The PDK used here is IHP SG13G2 with a modified .lib file: the timing, capacitance and power values were changed, while the .lef, .gds and wire RC files are unchanged. All results below are for the modified .lib, and differ from what the original PDK gives.

[src/rtl/dvp_capture_win.sv]
// DVP camera capture with start-up frame skip, frame decimation, crop window
// and RGB565/GRAY8 input, producing RGB565 pixels for the SDRAM write port.
module dvp_capture_win #(
    parameter int unsigned MAX_W       = 2048,
    parameter int unsigned MAX_H       = 2048,
    parameter int unsigned SKIP_FRAMES = 10,
    parameter int unsigned FCNT_W      = 16,
    localparam int unsigned XW         = $clog2(MAX_W),
    localparam int unsigned YW         = $clog2(MAX_H)
) (
    input  logic              Clk,
    input  logic              Rst,
    input  logic              Vsync,
    input  logic              Href,
    input  logic [7:0]        Data,
    input  logic              cfg_mode,
    input  logic [3:0]        cfg_decim,
    input  logic [XW-1:0]     cfg_x0,
    input  logic [YW-1:0]     cfg_y0,
    input  logic [XW:0]       cfg_w,
    input  logic [YW:0]       cfg_h,
    output logic              ImageState,
    output logic              FrameStart,
    output logic              DataValid,
    output logic [15:0]       DataPixel,
    output logic [XW-1:0]     Xaddr,
    output logic [YW-1:0]     Yaddr,
    output logic [FCNT_W-1:0] FrameCnt
);

    localparam int unsigned SKW = $clog2(SKIP_FRAMES + 2);
    localparam int unsigned XE  = XW + 2;
    localparam int unsigned YE  = YW + 2;
    localparam logic [XW-1:0] X_MAX = XW'(MAX_W - 1);
    localparam logic [YW-1:0] Y_MAX = YW'(MAX_H - 1);

    typedef enum logic [1:0] {S_WAIT, S_SKIP, S_RUN} state_t;

    logic          r_vs, r_vs_d, r_href, r_href_d;
    logic [7:0]    r_data;
    state_t        r_state, w_state_nxt;
    logic [SKW-1:0] r_skip_cnt, w_skip_nxt;
    logic          w_frame_start;
    logic [3:0]    r_dec_cnt;
    logic          r_frame_en;
    logic          r_sh_mode;
    logic [XW-1:0] r_sh_x0;
    logic [YW-1:0] r_sh_y0;
    logic [XW:0]   r_sh_w;
    logic [YW:0]   r_sh_h;
    logic [XW-1:0] r_xcnt;
    logic [YW-1:0] r_ycnt;
    logic          r_phase;
    logic [7:0]    r_hi;
    logic          r_s1_vld;
    logic [15:0]   r_s1_pix;
    logic [XW-1:0] r_s1_x;
    logic [YW-1:0] r_s1_y;

    logic          w_vs_rise, w_href_rise, w_href_fall;
    logic [XW-1:0] w_x_cur, w_x_inc;
    logic          w_phase_cur, w_byte_vld, w_pix_done, w_in_x, w_in_y, w_emit;
    logic [15:0]   w_pix;

    // Input register stage and edge history
    always_ff @(posedge Clk) begin
        if (Rst) begin
            r_vs     <= 1'b0;
            r_vs_d   <= 1'b0;
            r_href   <= 1'b0;
            r_href_d <= 1'b0;
            r_data   <= 8'h00;
        end else begin
            r_vs     <= Vsync;
            r_vs_d   <= r_vs;
            r_href   <= Href;
            r_href_d <= r_href;
            r_data   <= Data;
        end
    end

    assign w_vs_rise   = r_vs & ~r_vs_d;
    assign w_href_rise = r_href & ~r_href_d;
    assign w_href_fall = ~r_href & r_href_d;

    // Capture state register
    always_ff @(posedge Clk) begin
        if (Rst) begin
            r_state    <= S_WAIT;
            r_skip_cnt <= '0;
        end else begin
            r_state    <= w_state_nxt;
            r_skip_cnt <= w_skip_nxt;
        end
    end

    // The vs_rise that enters RUN is itself the first RUN frame start
    always_comb begin
        w_state_nxt   = r_state;
        w_skip_nxt    = r_skip_cnt;
        w_frame_start = 1'b0;
        case (r_state)
            S_WAIT: begin
                if (w_vs_rise) begin
                    if (SKIP_FRAMES == 0) begin
                        w_state_nxt   = S_RUN;
                        w_frame_start = 1'b1;
                    end else begin
                        w_state_nxt = S_SKIP;
                        w_skip_nxt  = '0;
                    end
                end
            end
            S_SKIP: begin
                if (w_vs_rise) begin
                    if (SKW'(r_skip_cnt + SKW'(1)) == SKW'(SKIP_FRAMES)) begin
                        w_state_nxt   = S_RUN;
                        w_skip_nxt    = '0;
                        w_frame_start = 1'b1;
                    end else begin
                        w_skip_nxt = SKW'(r_skip_cnt + SKW'(1));
                    end
                end
            end
            S_RUN: begin
                w_frame_start = w_vs_rise;
            end
            default: begin
                w_state_nxt = S_WAIT;
                w_skip_nxt  = '0;
            end
        endcase
    end

    // Frame start: shadow the config, step decimation, count captured frames
    always_ff @(posedge Clk) begin
        if (Rst) begin
            r_dec_cnt  <= 4'd0;
            r_frame_en <= 1'b0;
            r_sh_mode  <= 1'b0;
            r_sh_x0    <= '0;
            r_sh_y0    <= '0;
            r_sh_w     <= '0;
            r_sh_h     <= '0;
            FrameStart <= 1'b0;
            FrameCnt   <= '0;
            ImageState <= 1'b1;
        end else begin
            ImageState <= (w_state_nxt != S_RUN);
            FrameStart <= 1'b0;
            if (w_frame_start) begin
                r_sh_mode  <= cfg_mode;
                r_sh_x0    <= cfg_x0;
                r_sh_y0    <= cfg_y0;
                r_sh_w     <= cfg_w;
                r_sh_h     <= cfg_h;
                r_frame_en <= (r_dec_cnt == 4'd0);
                r_dec_cnt  <= (r_dec_cnt >= cfg_decim) ? 4'd0 : 4'(r_dec_cnt + 4'd1);
                if (r_dec_cnt == 4'd0) begin
                    FrameStart <= 1'b1;
                    FrameCnt   <= FCNT_W'(FrameCnt + FCNT_W'(1));
                end
            end
        end
    end

    // A rising href restarts the line even if the previous one ended on an odd byte
    assign w_x_cur     = w_href_rise ? '0 : r_xcnt;
    assign w_phase_cur = w_href_rise ? 1'b0 : r_phase;
    assign w_byte_vld  = r_href & ~r_vs;
    assign w_pix_done  = w_byte_vld & (r_sh_mode | w_phase_cur);
    assign w_x_inc     = (w_x_cur == X_MAX) ? w_x_cur : XW'(w_x_cur + XW'(1));
    assign w_pix       = r_sh_mode ? {r_data[7:3], r_data[7:2], r_data[7:3]}
                                   : {r_hi, r_data};

    // Line and pixel position counters
    always_ff @(posedge Clk) begin
        if (Rst) begin
            r_xcnt  <= '0;
            r_ycnt  <= '0;
            r_phase <= 1'b0;
            r_hi    <= 8'h00;
        end else if (r_vs) begin
            r_xcnt  <= '0;
            r_ycnt  <= '0;
            r_phase <= 1'b0;
        end else begin
            if (w_byte_vld) begin
                if (w_pix_done) begin
                    r_xcnt  <= w_x_inc;
                    r_phase <= 1'b0;
                end else begin
                    r_xcnt  <= w_x_cur;
                    r_phase <= 1'b1;
                    r_hi    <= r_data;
                end
            end
            if (w_href_fall && (r_ycnt != Y_MAX)) begin
                r_ycnt <= YW'(r_ycnt + YW'(1));
            end
        end
    end

    // Window limits are summed two bits wide so an oversize window clips
    assign w_in_x = (w_x_cur >= r_sh_x0) &&
                    (XE'(w_x_cur) < XE'(XE'(r_sh_x0) + XE'(r_sh_w)));
    assign w_in_y = (r_ycnt >= r_sh_y0) &&
                    (YE'(r_ycnt) < YE'(YE'(r_sh_y0) + YE'(r_sh_h)));
    assign w_emit = w_pix_done && (r_state == S_RUN) && r_frame_en && w_in_x && w_in_y;

    // Two-stage output pipeline; pixel fields hold between strobes
    always_ff @(posedge Clk) begin
        if (Rst) begin
            r_s1_vld  <= 1'b0;
            r_s1_pix  <= 16'h0000;
            r_s1_x    <= '0;
            r_s1_y    <= '0;
            DataValid <= 1'b0;
            DataPixel <= 16'h0000;
            Xaddr     <= '0;
            Yaddr     <= '0;
        end else begin
            r_s1_vld  <= w_emit;
            DataValid <= r_s1_vld;
            if (w_emit) begin
                r_s1_pix <= w_pix;
                r_s1_x   <= XW'(w_x_cur - r_sh_x0);
                r_s1_y   <= YW'(r_ycnt - r_sh_y0);
            end
            if (r_s1_vld) begin
                DataPixel <= r_s1_pix;
                Xaddr     <= r_s1_x;
                Yaddr     <= r_s1_y;
            end
        end
    end

endmodule

[config.mk]
export PLATFORM = ihp-sg13g2
export DESIGN_NAME = dvp_capture_win
export DESIGN_NICKNAME = d
export VERILOG_FILES = /design/src/rtl/dvp_capture_win.sv
export SDC_FILE = /design/constraint.sdc
export NUM_CORES = 1
export LEC_CHECK = 0
export BUFFER_PORTS_ARGS = -buffer_cell sg13g2_buf_4
export CORE_MARGIN = 18
export CORE_UTILIZATION = 60
export DETAILED_ROUTE_END_ITERATION = 8
export GPL_ROUTABILITY_DRIVEN = 0
export LIB_FILES = /design/modified/sg13g2_stdcell_typ_1p20V_25C.lib
export PLACE_DENSITY_LB_ADDON = 0.05
export SLEW_MARGIN = 20
export SYNTH_ARGS = -nofsm -noshare
export SYNTH_HDL_FRONTEND = slang
export SYNTH_SLANG_ARGS = --single-unit
[constraint.sdc]
create_clock -name Clk -period 4.1 [get_ports Clk]
set_input_delay 0.41 -clock Clk [delete_from_list [all_inputs] [get_ports Clk]]
set_output_delay 0.41 -clock Clk [all_outputs]
set_load 0.01 [all_outputs]
[ihp-sg13g2_excerpts/config.mk]
# Some lines of ihp-sg13g2/config.mk
# A value set with ?= is a default, which the design's own settings replace.
export DONT_USE_CELLS += \
sg13g2_lgcp_1 \
sg13g2_sighold \
sg13g2_slgcp_1 \
sg13g2_dfrbp_2
export IO_PLACER_V ?= Metal2
export IO_PLACER_H ?= Metal3
export CORE_MARGIN ?= 17.5
export PLACE_DENSITY ?= 0.65
export MIN_ROUTING_LAYER    ?= Metal2
export MAX_ROUTING_LAYER    ?= Metal5
[ihp-sg13g2_excerpts/tech.lef]
# Some lines of ihp-sg13g2/lef/sg13g2_tech.lef
LAYER Metal2
  TYPE ROUTING ;
  DIRECTION VERTICAL ;
  PITCH 0.48 ;
  WIDTH 0.20 ;
END Metal2
LAYER Metal3
  TYPE ROUTING ;
  DIRECTION HORIZONTAL ;
  PITCH 0.42 ;
  WIDTH 0.20 ;
END Metal3
LAYER Metal4
  TYPE ROUTING ;
  DIRECTION VERTICAL ;
  PITCH 0.48 ;
  WIDTH 0.20 ;
END Metal4
LAYER Metal5
  TYPE ROUTING ;
  DIRECTION HORIZONTAL ;
  PITCH 0.42 ;
  WIDTH 0.20 ;
END Metal5
# Some lines of ihp-sg13g2/lef/sg13g2_stdcell.lef
SITE CoreSite
  CLASS CORE ;
  SIZE 0.48 BY 3.78 ;
END CoreSite
[ihp-sg13g2_excerpts/setRC.tcl]
# Some lines of ihp-sg13g2/setRC.tcl
# kohm/um and pF/um, for estimates until the routed wires are extracted.
set_layer_rc -layer Metal2 -resistance 2.53519E-03 -capacitance 1.69121E-04
set_layer_rc -layer Metal3 -resistance 1.54329E-03 -capacitance 1.82832E-04
set_layer_rc -layer Metal4 -resistance 6.31424E-04 -capacitance 1.66454E-04
set_layer_rc -layer Metal5 -resistance 6.84051E-04 -capacitance 8.57431E-05
set_wire_rc -signal -resistance 2.07259E-03 -capacitance 1.73072E-04
set_wire_rc -clock -resistance 2.48603E-03 -capacitance 1.44812E-04
[ihp-sg13g2_excerpts/modified/cells.lib]
/* modified .lib (not the original values) */
/* An excerpt, not the whole library; the values are the modified ones that the flow read. Cells:
   for some kinds of gate, the type with the most total area after synthesis (run 1). Some cells of
   the worst setup path after layout (run 1) are included. Delay tables are given for some arcs of
   that path, cut to the rows and columns near its slews and loads. Of an arc's conditions, only
   those that set its delay on the path are kept. The other tables are samples, cut to their first
   index points. Everything else is left out. */
/* /design/modified/sg13g2_stdcell_typ_1p20V_25C.lib (modified) */
library (sg13g2_stdcell_typ_1p20V_25C) {
  delay_model : table_lookup;
  capacitive_load_unit (1,pf);
  leakage_power_unit : "1pW";
  time_unit : "1ns";
  voltage_unit : "1V";
  nom_voltage : 1.2;
  power_lut_template (POWER_7x7ds1) {
    variable_1 : input_transition_time;
    variable_2 : total_output_net_capacitance;
  }
  lu_table_template (TIMING_DELAY_7x7ds1) {
    variable_1 : input_net_transition;
    variable_2 : total_output_net_capacitance;
  }
  power_lut_template (passive_POWER_7x1ds1) {
    variable_1 : input_transition_time;
  }
  cell (sg13g2_a21oi_1) {
    area : 9.072;
    cell_leakage_power : 69.831;
    pin (Y) {
      direction : "output";
      function : "!((A1*A2)+B1)";
      max_capacitance : 0.3;
      timing () {
        related_pin : "A2";
        timing_sense : negative_unate;
        timing_type : combinational;
        cell_fall (TIMING_DELAY_7x7ds1) {
          index_1 ("0.0186, 0.0966, 0.174, 0.3294");
          index_2 ("0.001, 0.0234");
          values ( \
            "0.0634033, 0.200452", \
            "0.105162, 0.254595", \
            "0.132611, 0.301488", \
            "0.17079, 0.378823" \
          );
        }
      }
      internal_power () {
        related_pin : "B1";
        rise_power (POWER_7x7ds1) {
          index_1 ("0.0186, 0.0966, 0.174");
          index_2 ("0.001, 0.0234, 0.039");
          values ( \
            "0.00277802, 0.0033323, 0.00328117", \
            "0.00270439, 0.00302401, 0.00308351", \
            "0.00289515, 0.00292918, 0.00300289" \
          );
        }
      }
    }
    pin (A1) {
      direction : "input";
      capacitance : 0.0036167;
    }
    pin (A2) {
      direction : "input";
      capacitance : 0.00365939;
    }
    pin (B1) {
      direction : "input";
      capacitance : 0.00345395;
    }
  }
  cell (sg13g2_and2_1) {
    area : 9.072;
    cell_leakage_power : 55.044;
    pin (X) {
      direction : "output";
      function : "(A*B)";
      max_capacitance : 0.3;
      timing () {
        related_pin : "A";
        timing_sense : positive_unate;
        timing_type : combinational;
        cell_rise (TIMING_DELAY_7x7ds1) {
          index_1 ("0.0186, 0.0966, 0.174");
          index_2 ("0.001, 0.0234, 0.039");
          values ( \
            "0.0729272, 0.14859, 0.196664", \
            "0.108336, 0.18507, 0.233059", \
            "0.131572, 0.209215, 0.257453" \
          );
        }
      }
    }
    pin (A) {
      direction : "input";
      capacitance : 0.0030765;
    }
    pin (B) {
      direction : "input";
      capacitance : 0.00306871;
    }
  }
  cell (sg13g2_buf_1) {
    area : 7.2576;
    cell_leakage_power : 70.6029;
    pin (X) {
      direction : "output";
      function : "A";
      max_capacitance : 0.3;
    }
    pin (A) {
      direction : "input";
      capacitance : 0.00224076;
    }
  }
  cell (sg13g2_buf_8) {
    area : 23.5872;
    pin (X) {
      direction : "output";
      function : "A";
      max_capacitance : 2.4;
      timing () {
        related_pin : "A";
        timing_sense : positive_unate;
        timing_type : combinational;
        cell_rise (TIMING_DELAY_7x7ds1) {
          index_1 ("0.0966, 0.174");
          index_2 ("0.001, 0.1872");
          values ( \
            "0.151759, 0.271666", \
            "0.191607, 0.314695" \
          );
        }
      }
    }
    pin (A) {
      direction : "input";
      capacitance : 0.00848012;
    }
  }
  cell (sg13g2_dfrbpq_1) {
    area : 48.9888;
    cell_leakage_power : 311.415;
    pin (Q) {
      direction : "output";
      function : "IQ";
      max_capacitance : 0.3;
      timing () {
        related_pin : "CLK";
        timing_sense : non_unate;
        timing_type : rising_edge;
        cell_rise (TIMING_DELAY_7x7ds1) {
          index_1 ("0.0186, 0.0966");
          index_2 ("0.0234, 0.039, 0.0648, 0.108");
          values ( \
            "0.299101, 0.357577, 0.454602, 0.615983", \
            "0.350598, 0.409231, 0.505772, 0.66726" \
          );
        }
      }
    }
    pin (CLK) {
      direction : "input";
      capacitance : 0.00304665;
      internal_power () {
        rise_power (passive_POWER_7x1ds1) {
          index_1 ("0.0186, 0.0966");
          values ( \
            "0.0151341, 0.0146049" \
          );
        }
      }
    }
    pin (D) {
      direction : "input";
      capacitance : 0.00156158;
    }
    pin (RESET_B) {
      direction : "input";
      capacitance : 0.00559533;
    }
    ff (IQ,IQN) {
      clear : "RESET_B'";
      clocked_on : "CLK";
      next_state : "D";
    }
  }
  cell (sg13g2_inv_1) {
    area : 5.4432;
    cell_leakage_power : 28.3514;
    pin (Y) {
      direction : "output";
      function : "!(A)";
      max_capacitance : 0.3;
      timing () {
        related_pin : "A";
        timing_sense : negative_unate;
        timing_type : combinational;
        cell_rise (TIMING_DELAY_7x7ds1) {
          index_1 ("0.0186, 0.0966");
          index_2 ("0.001, 0.0234");
          values ( \
            "0.0211816, 0.0874438", \
            "0.0410284, 0.1312" \
          );
        }
      }
    }
    pin (A) {
      direction : "input";
      capacitance : 0.00344094;
    }
  }
  cell (sg13g2_mux2_1) {
    area : 18.144;
    cell_leakage_power : 113.316;
    pin (X) {
      direction : "output";
      function : "(!S*A0)+(S*A1)";
      max_capacitance : 0.3;
      timing () {
        related_pin : "S";
        timing_sense : negative_unate;
        timing_type : combinational;
        when : "(A0 * !A1)";
        cell_fall (TIMING_DELAY_7x7ds1) {
          index_1 ("0.174, 0.3294");
          index_2 ("0.001, 0.0234");
          values ( \
            "0.307293, 0.412053", \
            "0.355813, 0.460723" \
          );
        }
      }
    }
    pin (A0) {
      direction : "input";
      capacitance : 0.00392058;
    }
    pin (A1) {
      direction : "input";
      capacitance : 0.0040673;
    }
    pin (S) {
      direction : "input";
      capacitance : 0.00712094;
    }
  }
  cell (sg13g2_nand2_1) {
    area : 7.2576;
    cell_leakage_power : 63.3716;
    pin (Y) {
      direction : "output";
      function : "!(A*B)";
      max_capacitance : 0.3;
      internal_power () {
        related_pin : "B";
        rise_power (POWER_7x7ds1) {
          index_1 ("0.0186, 0.0966, 0.174");
          index_2 ("0.001, 0.0234");
          values ( \
            "0.00216751, 0.00233145", \
            "0.001998, 0.00218019", \
            "0.00212727, 0.00211166" \
          );
        }
      }
    }
    pin (A) {
      direction : "input";
      capacitance : 0.00308795;
    }
    pin (B) {
      direction : "input";
      capacitance : 0.00318659;
    }
  }
  cell (sg13g2_nand4_1) {
    area : 10.8864;
    pin (Y) {
      direction : "output";
      function : "!(A*B*C*D)";
      max_capacitance : 0.3;
      timing () {
        related_pin : "B";
        timing_sense : negative_unate;
        timing_type : combinational;
        cell_fall (TIMING_DELAY_7x7ds1) {
          index_1 ("0.0966, 0.174");
          index_2 ("0.001, 0.0234, 0.039");
          values ( \
            "0.0980755, 0.284037, 0.408201", \
            "0.116691, 0.314711, 0.439787" \
          );
        }
      }
    }
    pin (A) {
      direction : "input";
      capacitance : 0.003072;
    }
    pin (B) {
      direction : "input";
      capacitance : 0.00322106;
    }
    pin (C) {
      direction : "input";
      capacitance : 0.0032411;
    }
    pin (D) {
      direction : "input";
      capacitance : 0.00320929;
    }
  }
  cell (sg13g2_nor2_1) {
    area : 7.2576;
    cell_leakage_power : 33.1694;
    pin (Y) {
      direction : "output";
      function : "!(A+B)";
      max_capacitance : 0.3;
    }
    pin (A) {
      direction : "input";
      capacitance : 0.00340556;
    }
    pin (B) {
      direction : "input";
      capacitance : 0.00326935;
    }
  }
  cell (sg13g2_nor2_2) {
    area : 10.8864;
    pin (Y) {
      direction : "output";
      function : "!(A+B)";
      max_capacitance : 0.3;
      timing () {
        related_pin : "B";
        timing_sense : negative_unate;
        timing_type : combinational;
        cell_rise (TIMING_DELAY_7x7ds1) {
          index_1 ("0.0186, 0.0966");
          index_2 ("0.001, 0.0234, 0.039, 0.0648");
          values ( \
            "0.0403792, 0.129112, 0.188468, 0.285689", \
            "0.0670604, 0.173215, 0.233903, 0.331805" \
          );
        }
      }
    }
    pin (A) {
      direction : "input";
      capacitance : 0.00649972;
    }
    pin (B) {
      direction : "input";
      capacitance : 0.00627684;
    }
  }
  cell (sg13g2_o21ai_1) {
    area : 9.072;
    cell_leakage_power : 65.8528;
    pin (Y) {
      direction : "output";
      function : "!((A1+A2)*B1)";
      max_capacitance : 0.3;
      timing () {
        related_pin : "A1";
        timing_sense : negative_unate;
        timing_type : combinational;
        cell_rise (TIMING_DELAY_7x7ds1) {
          index_1 ("0.0966, 0.174, 0.3294");
          index_2 ("0.001, 0.0234, 0.039");
          values ( \
            "0.120139, 0.3226, 0.458227", \
            "0.143494, 0.357544, 0.493667", \
            "0.176627, 0.421496, 0.563335" \
          );
        }
      }
    }
    pin (A1) {
      direction : "input";
      capacitance : 0.00310183;
    }
    pin (A2) {
      direction : "input";
      capacitance : 0.00307335;
    }
    pin (B1) {
      direction : "input";
      capacitance : 0.00295286;
    }
  }
  cell (sg13g2_or2_1) {
    area : 9.072;
    cell_leakage_power : 74.6817;
    pin (X) {
      direction : "output";
      function : "(A+B)";
      max_capacitance : 0.3;
    }
    pin (A) {
      direction : "input";
      capacitance : 0.00271563;
    }
    pin (B) {
      direction : "input";
      capacitance : 0.00252683;
    }
  }
  cell (sg13g2_or4_1) {
    area : 14.5152;
    pin (X) {
      direction : "output";
      function : "(A+B+C+D)";
      max_capacitance : 0.3;
      timing () {
        related_pin : "C";
        timing_sense : positive_unate;
        timing_type : combinational;
        cell_fall (TIMING_DELAY_7x7ds1) {
          index_1 ("0.0186, 0.0966, 0.174");
          index_2 ("0.001, 0.0234");
          values ( \
            "0.179537, 0.273107", \
            "0.207214, 0.301474", \
            "0.230289, 0.325472" \
          );
        }
      }
    }
    pin (A) {
      direction : "input";
      capacitance : 0.00284664;
    }
    pin (B) {
      direction : "input";
      capacitance : 0.00274687;
    }
    pin (C) {
      direction : "input";
      capacitance : 0.00271083;
    }
    pin (D) {
      direction : "input";
      capacitance : 0.00262052;
    }
  }
  cell (sg13g2_tiehi) {
    area : 7.2576;
    cell_leakage_power : 45.8722;
    pin (L_HI) {
      direction : "output";
      function : "1";
    }
  }
  cell (sg13g2_xnor2_1) {
    area : 14.5152;
    cell_leakage_power : 103.227;
    pin (Y) {
      direction : "output";
      function : "!(A^B)";
      max_capacitance : 0.3;
      timing () {
        related_pin : "A";
        timing_sense : non_unate;
        timing_type : combinational;
        cell_rise (TIMING_DELAY_7x7ds1) {
          index_1 ("0.0186, 0.0966, 0.174");
          index_2 ("0.001, 0.0234");
          values ( \
            "0.0712589, 0.244204", \
            "0.107339, 0.286344", \
            "0.129752, 0.322741" \
          );
        }
      }
    }
    pin (A) {
      direction : "input";
      capacitance : 0.0069148;
    }
    pin (B) {
      direction : "input";
      capacitance : 0.00625862;
    }
  }
}
# results with the modified .lib
# == Use of the excerpt's cells after synthesis (run 1) ==
# synth_cells_by_type
cell_type,n,area_um2
dfrbpq_1,197,9650.8
nand2_1,219,1589.4
a21oi_1,174,1578.5
xnor2_1,65,943.5
nor2_1,106,769.3
o21ai_1,83,753.0
mux2_1,39,707.6
buf_1,95,689.5
inv_1,44,239.5
and2_1,19,172.4
or2_1,18,163.3
or4_1,10,145.2
nand4_1,12,130.6
buf_8,4,94.3
nor2_2,3,32.7
tiehi,1,7.3
other types (20),351,3798.8
all cells,1440,21465.6

# == Cell delays on the worst setup path of the routed design (run 1) ==
# With extracted wires. A load is pins plus wire; the timer also models wire resistance, so a delay can differ from the table's value at that load.
# layout_launch
path_type,register to register
launch_clock_arrival_ns,0.6581
# layout_arcs
cell_type,arc,edges,wire_delay_in_ns,input_slew_ns,fanout,load_pF,cell_delay_ns,t_out_ns
dfrbpq_1,CLK->Q,rise->rise,0.0000,0.0517,8,0.0393,0.3804,1.0385
a21oi_1,A1->Y,rise->fall,0.0003,0.2218,3,0.0143,0.2547,1.2935
o21ai_1,A1->Y,fall->rise,0.0001,0.1901,1,0.0043,0.1792,1.4728
nand4_1,B->Y,rise->fall,0.0000,0.1180,2,0.0103,0.1818,1.6547
o21ai_1,A1->Y,fall->rise,0.0001,0.1515,3,0.0240,0.3523,2.0071
a21o_1,A2->X,rise->rise,0.0006,0.3331,3,0.0139,0.3221,2.3298
a21oi_1,A2->Y,rise->fall,0.0001,0.1067,2,0.0087,0.1610,2.4909
a22oi_1,A2->Y,fall->rise,0.0001,0.1086,1,0.0058,0.1791,2.6701
a21oi_1,A2->Y,rise->fall,0.0001,0.1366,2,0.0084,0.1721,2.8423
or4_1,C->X,fall->fall,0.0001,0.1145,1,0.0030,0.2212,3.0636
or4_1,D->X,fall->fall,0.0000,0.0459,3,0.0145,0.2183,3.2819
nor2_2,B->Y,fall->rise,0.0002,0.0858,3,0.0268,0.1802,3.4622
buf_8,A->X,rise->rise,0.0002,0.1728,8,0.0504,0.2232,3.6856
buf_2,A->X,rise->rise,0.0014,0.0698,8,0.0647,0.2855,3.9726
mux2_1,S->X,rise->fall,0.0007,0.2236,1,0.0044,0.3387,4.3120
# layout_capture
t_arrival_ns,4.3120
required_ns,4.5976
path_slack_ns,0.2856

# results with the modified .lib
==> results.txt, run 1 <==
Max-Cap Viols: 0
Post-DRT Antenna Nets: 0
largest net degree at the start of global routing: 17
worst hold path type: input pin to flip-flop
Fin. Hold Viols: 0
Port Buf Inserts: 119
Pins Over Slew Limit: 0
hold slack: 25.4 ps
critical path arrival: 4310 ps
H-Tree Depth: 5
status: finished with violations
Remaining DRCs: 0
WS Path Type: flip-flop to flip-flop
Yosys Warn Count: 1
synth cell count leaders: 219 x nand2_1, 197 x dfrbpq_1, 174 x a21oi_1, 106 x nor2_1, 95 x buf_1
pwr dens: 216 nW/um^2
diode count: 0
clock skew: 9.20 ps
NumNets Final: 1904
fmax: 262 MHz
clk sink count: 197
Reg2Reg Launch Point: r_sh_w[4]
Setup crit end kind: flip-flop
CP Launch Type: flip-flop
WHS Endpoint: r_sh_h[1]
starting density of the core: 0.614
DP HPWL: 30600 um
tap cells: 0
Crit Path Max Fanout: 8
CTS root buf: buf_8
Req. time, crit path: 4600 ps
Die Width: 225 um
crit-path max cell delay: 380 ps
CTS tree: built
TritonCTS buffer count: 49
routed vias: 10400
die extent in y: 225 um
Main synth FF type: dfrbpq_1
pins over their fanout limit: 1
area added between synthesis and finish: 23.9%
most common cell in the netlist: nand2_1
final wirelength: 40600 um
area share of the largest cell type after synthesis: 0.450
CP cell instances: a21oi_1, o21ai_1, nand4_1, o21ai_1, a21o_1, a21oi_1, a22oi_1, a21oi_1, or4_1, or4_1, nor2_2, buf_8, buf_2, mux2_1
Remaining Overflow, GRT: 0
worst hold path startpoint: cfg_h[1]
end of the worst register-to-register path: r_s1_pix[11]
DP Area: 24200 sq um
Max Root-Sink Buffers: 3
hold path depth: 3
cell accounting for the most synthesized area: dfrbpq_1
most used cell along the critical path: a21oi_1
Via density: 5.66
crit share post-route: 0.930
Least-Margin Pin Slew: 587 ps
top cells by area, synth: dfrbpq_1 45%, nand2_1 7.4%, a21oi_1 7.4%
later-pin clock latency in the skew report: 660 ps
Max IR drop VDD: 5670 uV
Mapped Cells: 1440
DR WL/cell: 22.0 um
first-pass GRT wire length: 65700 um
row count: 49
reg2reg path depth: 14
area of the core: 34900 sq um
Seq/Total Area, Yosys: 0.450
Slew Limit Headroom: 0.766
DR iter-0 viols: 600
io pins: 120
Global Route Usage Sum: 0.106
DIE AREA: 50700 sq um
initial antenna violation count: 0
fin area: 26600 sq um
failing checks: fanout limit
CP max stage cell: dfrbpq_1
Yosys reg bits: 197
share of cells above drive strength 1: 0.0998
final-report setup violation count: 0
Post-Syn Area: 21500 sq um
Avg Cell Area, Syn: 14.9 sq um
vias in the first global route: 10700
TritonRoute pass-1 iters: 5
Leak: 475 nW
r2r setup slk: 290 ps
Tmin final: 3810 ps
Yosys cell types: 36
clock slew at reported path FFs: 50 ps
==> metal layers <==
metal / GRT usage / routed length (um)
Metal2: 0.271 / 21400
Metal3: 0.164 / 17600
Metal4: 0.00173 / 1590
Metal5: 0 / 9
==> worst max-delay path by stage <==
| stage | cells after the start | slack (ps) | end | from |
|---|---|---|---|---|
| finish | 14 | 290 | r_s1_pix[11] | r_sh_w[4] |
| global route | 15 | -10 | r_s1_pix[1] | r_sh_x0[1] |
| CTS | 15 | 200 | r_s1_x[6] | r_sh_y0[5] |
| detailed placement | 15 | 220 | r_s1_x[9] | r_sh_y0[5] |
| global placement | 14 | 410 | r_s1_x[6] | r_sh_w[4] |
| floorplan | 17 | 820 | r_s1_pix[15] | r_sh_h[2] |
==> cells in the final DEF, fill, tap and decap left out, types with 10 or more instances in the layout <==
cell type	synthesis	layout
a21o_1	12	12
nand3_1	40	40
or4_1	10	10
dlygate4sd3_1	0	48
a21oi_1	174	173
tiehi	1	197
nor4_1	11	11
buf_8	4	34
a221oi_1	28	28
nand2b_1	77	77
and2_1	19	19
xor2_1	26	26
nor2b_1	70	70
o21ai_1	83	83
mux2_1	39	39
nor2_1	106	106
buf_16	3	16
or2_1	18	18
nand4_1	12	12
buf_4	7	119
buf_1	95	107
nor3_1	25	25
a22oi_1	15	15
nand2_1	219	219
dfrbpq_1	197	197
inv_1	44	49
xnor2_1	65	65
==> metrics by stage <==
stage                     TNS, ps  std cells  setup WS [ps]  power, mW  utilization
final                           0       1844            286       5.74        0.761
after global routing        -48.0       1844          -15.0       5.85        0.761
after CTS                       0       1826            204       5.74        0.755
after detailed placement        0       1735            219       3.77        0.693
after global placement          0       1735            406       3.77        0.693
after floorplan                 0       1636            818       3.71            -
==> flip-flops by register name (all words and copies together) (netlist names), 11 cells and up <==
signal	cells
DataPixel	16
FrameCnt	16
r_s1_pix	16
r_sh_h	12
r_sh_w	12
Xaddr	11
Yaddr	11
r_s1_x	11
r_s1_y	11
r_sh_x0	11
r_sh_y0	11
r_xcnt	11
r_ycnt	11
==> worst max-delay path, delay by kind of cell (launching register included) <==
kind	cells	cell delay [ps]
buffers and inverters	2	510
and+or+nand+nor	4	800
muxes	1	340
AOI/OAI and AO/OA	7	1610
DFF	1	380
==> power breakdown <==
group | internal, mW | switching, mW
registers | 3.56 | 0.00909
logic | 0.0947 | 0.0902
clock network | 1.37 | 0.613
total | 5.03 | 0.712
==> cell type report <==
class	instances	area, sq um
Clock buffer	49	1500
Clock inverter	5	27.2
Fill cell	1573	8330
Inverter	44	240
Multi-Input combinational cell	1070	10400
Sequential cell	197	9650
Tie cell	197	1430
Timing Repair Buffer	282	3370
==> cells by family (layout without fill, tap and decap cells) <==
kind of cell,after synthesis,after routing,synth area share
other,1,197,0.000338
flip-flops,197,197,0.450
buffers and inverters,172,380,0.0668
multiplexers,39,39,0.0330
AO/OA/AOI/OAI,313,313,0.143
XOR/XNOR,91,91,0.0615
AND/OR/NAND/NOR,627,627,0.246
==> what timing repair did <==
item                                    in CTS  in global routing
hold buffers                                37                 11
setup buffers                                0                  7
endpoints found under the hold margin       37                 11
endpoints found under the setup margin       0                 32
gates resized for setup                      0                  4
Power figures use the tool's default switching activity.
==> run 2, diff against run 1 <==
- PLACE_DENSITY: default -> 0.82
- PLACE_DENSITY_LB_ADDON: 0.05 -> default
- RECOVER_POWER: default -> 100
# results with the modified .lib
==> results.txt, run 2 (same netlist as run 1, synthesis figures left out) <==
status: finished with violations
failing checks: fanout limit
CP Launch Point: r_sh_y0[5]
commonest cells after routing, fill and taps aside: 219 x nand2_1, 197 x dfrbpq_1, 197 x tiehi
fill count: 1549
diode count: 0
NetSw: 707 uW
area added between synthesis and finish: 23.2%
DP Area: 24200 sq um
Reg power frac: 0.623
worst hold path type: input pin to flip-flop
Comb power frac: 0.032
DP HPWL: 30900 um
DR iter-0 viols: 573
WHS Endpoint: r_sh_y0[5]
end of the worst register-to-register path: r_s1_x[6]
final-report setup violation count: 0
critical path arrival: 4400 ps
Fin. Hold Viols: 0
DIE AREA: 50700 sq um
initial antenna violation count: 0
Post-DRT Antenna Nets: 0
fmax: 255 MHz
CTS tree: built
H-Tree Depth: 5
die extent in y: 225 um
tap cells: 0
final total power: 5.73 mW
fin area: 26400 sq um
largest net degree at the start of global routing: 17
CP Launch Type: flip-flop
clock skew: 11.9 ps
Max-Cap Viols: 0
Tmin final: 3910 ps
Int Pwr: 5.02 mW
NumNets Final: 1897
Port Buf Inserts: 119
Reg2Reg Launch Point: r_sh_y0[5]
Setup crit end kind: flip-flop
Crit Path Max Fanout: 8
Clock power frac: 0.346
switching part of the total: 0.123
RSZ-0062 raised after global routing: true
Remaining Overflow, GRT: 0
hold path depth: 3
reg2reg path depth: 13
Req. time, crit path: 4590 ps
Max IR drop VDD: 5540 uV
crit share post-route: 0.955
Pins Over Slew Limit: 0
starting density of the core: 0.614
Via density: 5.72
Remaining DRCs: 0
hold slack: 23.6 ps
io pins: 120
pre-CTS setup slack: 116 ps
most common cell after layout, fill and taps aside: nand2_1
clock slew at reported path FFs: 50 ps
vias in the first global route: 10500
TritonRoute pass-1 iters: 5
final wirelength: 40300 um
Least-Margin Pin Slew: 655 ps
Slew Limit Headroom: 0.739
row count: 49
top flop regs: DataPixel x16, FrameCnt x16, r_s1_pix x16
TritonCTS buffer count: 49
Max Root-Sink Buffers: 3
Die Width: 225 um
first-pass GRT wire length: 65000 um
Final Util: 0.757
r2r setup slk: 190 ps
share of cells above drive strength 1: 0.0653
pins over their fanout limit: 1
WS Path Type: flip-flop to flip-flop
Leak: 484 nW
pwr dens: 217 nW/um^2
Setup WS post-layout: 186 ps
later-pin clock latency in the skew report: 660 ps
CTS root buf: buf_8
DR WL/cell: 21.9 um
area of the core: 34900 sq um
Global Route Usage Sum: 0.105
worst hold path startpoint: cfg_y0[5]
routed vias: 10500
clk sink count: 197
-- run 2: cell count changes in the layout (fill, tap and decap cells not counted), sizes merged --
cell,before,now
dlygate4sd2,0,51
buf,283,230
dlygate4sd3,48,43
-- run 2: final cells by class --
type / count / area (sq um) / area share
repair buffers: 275 / 3210 / 0.121
tie cells: 197 / 1430 / 0.0541
multi-input cells: 1070 / 10400 / 0.392
clock inverters: 5 / 27.2 / 0.00103
clock buffers: 49 / 1500 / 0.0569
inverters: 44 / 240 / 0.00906
flip-flops and latches: 197 / 9650 / 0.365
-- run 2: how the worst max path moves through the flow --
stage / to / slack [ps] / depth (start not counted)
global placement: r_s1_y[4] / 230 / 13
detailed placement: r_s1_y[0] / 120 / 13
finish: r_s1_x[6] / 190 / 13
CTS: r_s1_y[0] / 30 / 13
global route: r_s1_pix[6] / -9 / 13
floorplan: r_s1_pix[15] / 820 / 17
-- run 2: worst max-delay path, stage by stage (launching register included) --
cell and delay [ps]:
dfrbpq_1 440, xnor2_1 440, nor4_1 170, o21ai_1 90, nand4_1 290, a221oi_1 380
xnor2_1 350, nor2_1 180, nor3_2 90, a21oi_1 140, o21ai_1 160, nor2_2 300
buf_2 380, mux2_1 330
-- run 2: layer usage --
layer / routed length (um) / global-route usage / up-vias
Metal1: - / - / 5553
Metal5: 0 / 0 / -
Metal3: 17200 / 0.160 / 250
Metal2: 21800 / 0.271 / 4709
Metal4: 1340 / 0.00138 / 0
-- run 2: what timing repair did --
| action | in CTS | in global routing |
|---|---|---|
| endpoints found under the hold margin | 40 | 3 |
| setup endpoints to repair | 0 | 34 |
| resized for setup | 0 | 6 |
| setup buffers | 0 | 4 |
| hold buffers | 40 | 3 |
-- run 2: power groups by stage --
| stage | clock (mW) | sequential [mW] | combinational (mW) |
|---|---|---|---|
| floorplan | 0 | 3.62 | 0.0927 |
| detailed placement | 0 | 3.62 | 0.146 |
| global route | 2.08 | 3.56 | 0.197 |
| global placement | 0 | 3.62 | 0.143 |
| CTS | 2.00 | 3.57 | 0.174 |
| finish | 1.98 | 3.57 | 0.182 |
-- run 2: metrics by stage --
stage / TNS, ps / cells
6_report: 0 / 1837
5_1_grt: -18.8 / 1837
3_3_place_gp: 0 / 1736
2_1_floorplan: 0 / 1636
3_5_place_dp: 0 / 1736
4_1_cts: 0 / 1830
==> run 3, diff against run 2 <==
- BUFFER_PORTS_ARGS: -buffer_cell sg13g2_buf_4 -> -buffer_cell sg13g2_buf_2
- CORE_UTILIZATION: 60 -> 58
- PLACE_DENSITY: 0.82 -> 0.8
# results with the modified .lib
==> results.txt, run 3 (same netlist as run 1, synthesis figures left out) <==
crit-path max cell delay: 330 ps
top flop regs: DataPixel x16, FrameCnt x16, r_s1_pix x16
most common cell after layout, fill and taps aside: nand2_1
final-report setup violation count: 0
Setup WS post-layout: 358 ps
worst hold path startpoint: cfg_h[11]
share of cells above drive strength 1: 0.0665
area of the multi-input gates: 10400 sq um
area added between synthesis and finish: 20.0%
critical path arrival: 4240 ps
largest net degree at the start of global routing: 17
CP Launch Type: flip-flop
later-pin clock latency in the skew report: 670 ps
CP Launch Point: r_href
status: finished with violations
Pins Over Slew Limit: 0
Reg2Reg Launch Point: r_href
Global Route Usage Sum: 0.103
DR iter-0 viols: 646
r2r setup slk: 360 ps
end of the worst register-to-register path: r_s1_x[6]
most used cell along the critical path: a21oi_1
CP cell instances: nand2b_1, buf_1, buf_1, a21oi_1, a22oi_1, a21oi_1, a21oi_1, o21ai_1, o21ai_1, inv_1, or4_1, or4_1, nor2_2, buf_8, buf_8, mux2_1
reg2reg path depth: 16
die extent in y: 228 um
TritonRoute pass-1 iters: 4
Seq. cell area: 9650 sq um
final wirelength: 41000 um
Max-Cap Viols: 0
initial antenna violation count: 0
final setup TNS: 0 ps
Remaining DRCs: 0
pre-CTS setup slack: 278 ps
DP HPWL: 30900 um
WS Path Type: flip-flop to flip-flop
H-Tree Depth: 5
Crit Path Max Fanout: 8
row count: 50
DIE AREA: 52200 sq um
Remaining Overflow, GRT: 0
vias in the first global route: 10400
Post-DRT Antenna Nets: 0
TritonCTS buffer count: 49
critical path capture point: r_s1_x[6]
Final Util: 0.710
commonest cells after routing, fill and taps aside: 219 x nand2_1, 197 x dfrbpq_1, 197 x tiehi
Fin. Hold Viols: 0
Via density: 5.73
Leak: 572 nW
area of the core: 36300 sq um
failing checks: fanout limit
Max IR drop VDD: 6100 uV
starting density of the core: 0.592
Max Root-Sink Buffers: 3
Port Buf Inserts: 119
Tmin final: 3740 ps
fmax: 267 MHz
fill count: 1732
Slew Limit Headroom: 0.764
Req. time, crit path: 4600 ps
clock skew: 13.1 ps
DR WL/cell: 22.3 um
crit share post-route: 0.913
routed vias: 10500
Setup crit end kind: flip-flop
first-pass GRT wire length: 64900 um
pins over their fanout limit: 1
diode count: 0
CP max stage cell: buf_1
pwr dens: 222 nW/um^2
CTS tree: built
Least-Margin Pin Slew: 592 ps
RSZ-0062 raised after global routing: false
worst hold path type: input pin to flip-flop
io pins: 120
NumNets Final: 1894
Die Width: 228 um
hold slack: 30.8 ps
clk sink count: 197
tap cells: 0
CTS root buf: buf_8
clock slew at reported path FFs: 50 ps
run 3: changes by cell type in the layout (fill, tap and decap cells not counted), sizes merged:
cell         change
dlygate4sd2     -51
buf             +48
run 3: critical path: cells and delay by family (launching register included):
family / cells / cell delay, ps
buffers and inverters: 5 / 1120
DFF: 1 / 300
muxes: 1 / 290
AOI/OAI and AO/OA: 6 / 1000
and+or+nand+nor: 4 / 850
run 3: cell type report:
type                    instances  share of cell area
multi-input cells            1070               0.402
flip-flops and latches        197               0.375
repair buffers                272              0.0987
clock buffers                  49              0.0584
tie cells                     197              0.0555
inverters                      44             0.00930
clock inverters                 5             0.00106
run 3: repair_timing:
item                                    4_1_cts  5_1_grt
hold endpoints to repair                     31       12
hold buffers                                 31       12
setup buffers                                 0        0
endpoints found under the setup margin        0       31
resized for setup                             0        4
run 3: where the power goes:
group	switching [mW]	internal (mW)	total, mW
Sequential	0.00930	3.56	3.57
Combinational	0.0886	0.0770	0.166
Clock	0.618	1.37	1.99
run 3: per-stage QoR:
step | power (mW) | instance area, sq um | cells
global route | 5.83 | 25800 | 1834
global placement | 3.75 | 23600 | 1737
detailed placement | 3.75 | 23600 | 1737
finish | 5.73 | 25800 | 1834
CTS | 5.73 | 25700 | 1822
floorplan | 3.71 | 22900 | 1636
run 3: metal layers:
| metal | wire, um | GRT usage |
|---|---|---|
| Metal2 | 21900 | 0.262 |
| Metal4 | 1530 | 0.00151 |
| Metal3 | 17500 | 0.161 |
| Metal5 | 40 | 0 |
run 3: worst min path at each step:
stage | cells after the start | end | slack [ps]
after floorplan | 2 | r_s1_x[4] | 370
after global placement | 2 | Yaddr[4] | 390
after detailed placement | 2 | DataPixel[4] | 390
after CTS | 3 | r_sh_w[7] | 0.5
after global routing | 3 | r_sh_h[3] | 2
final | 3 | r_sh_h[11] | 30
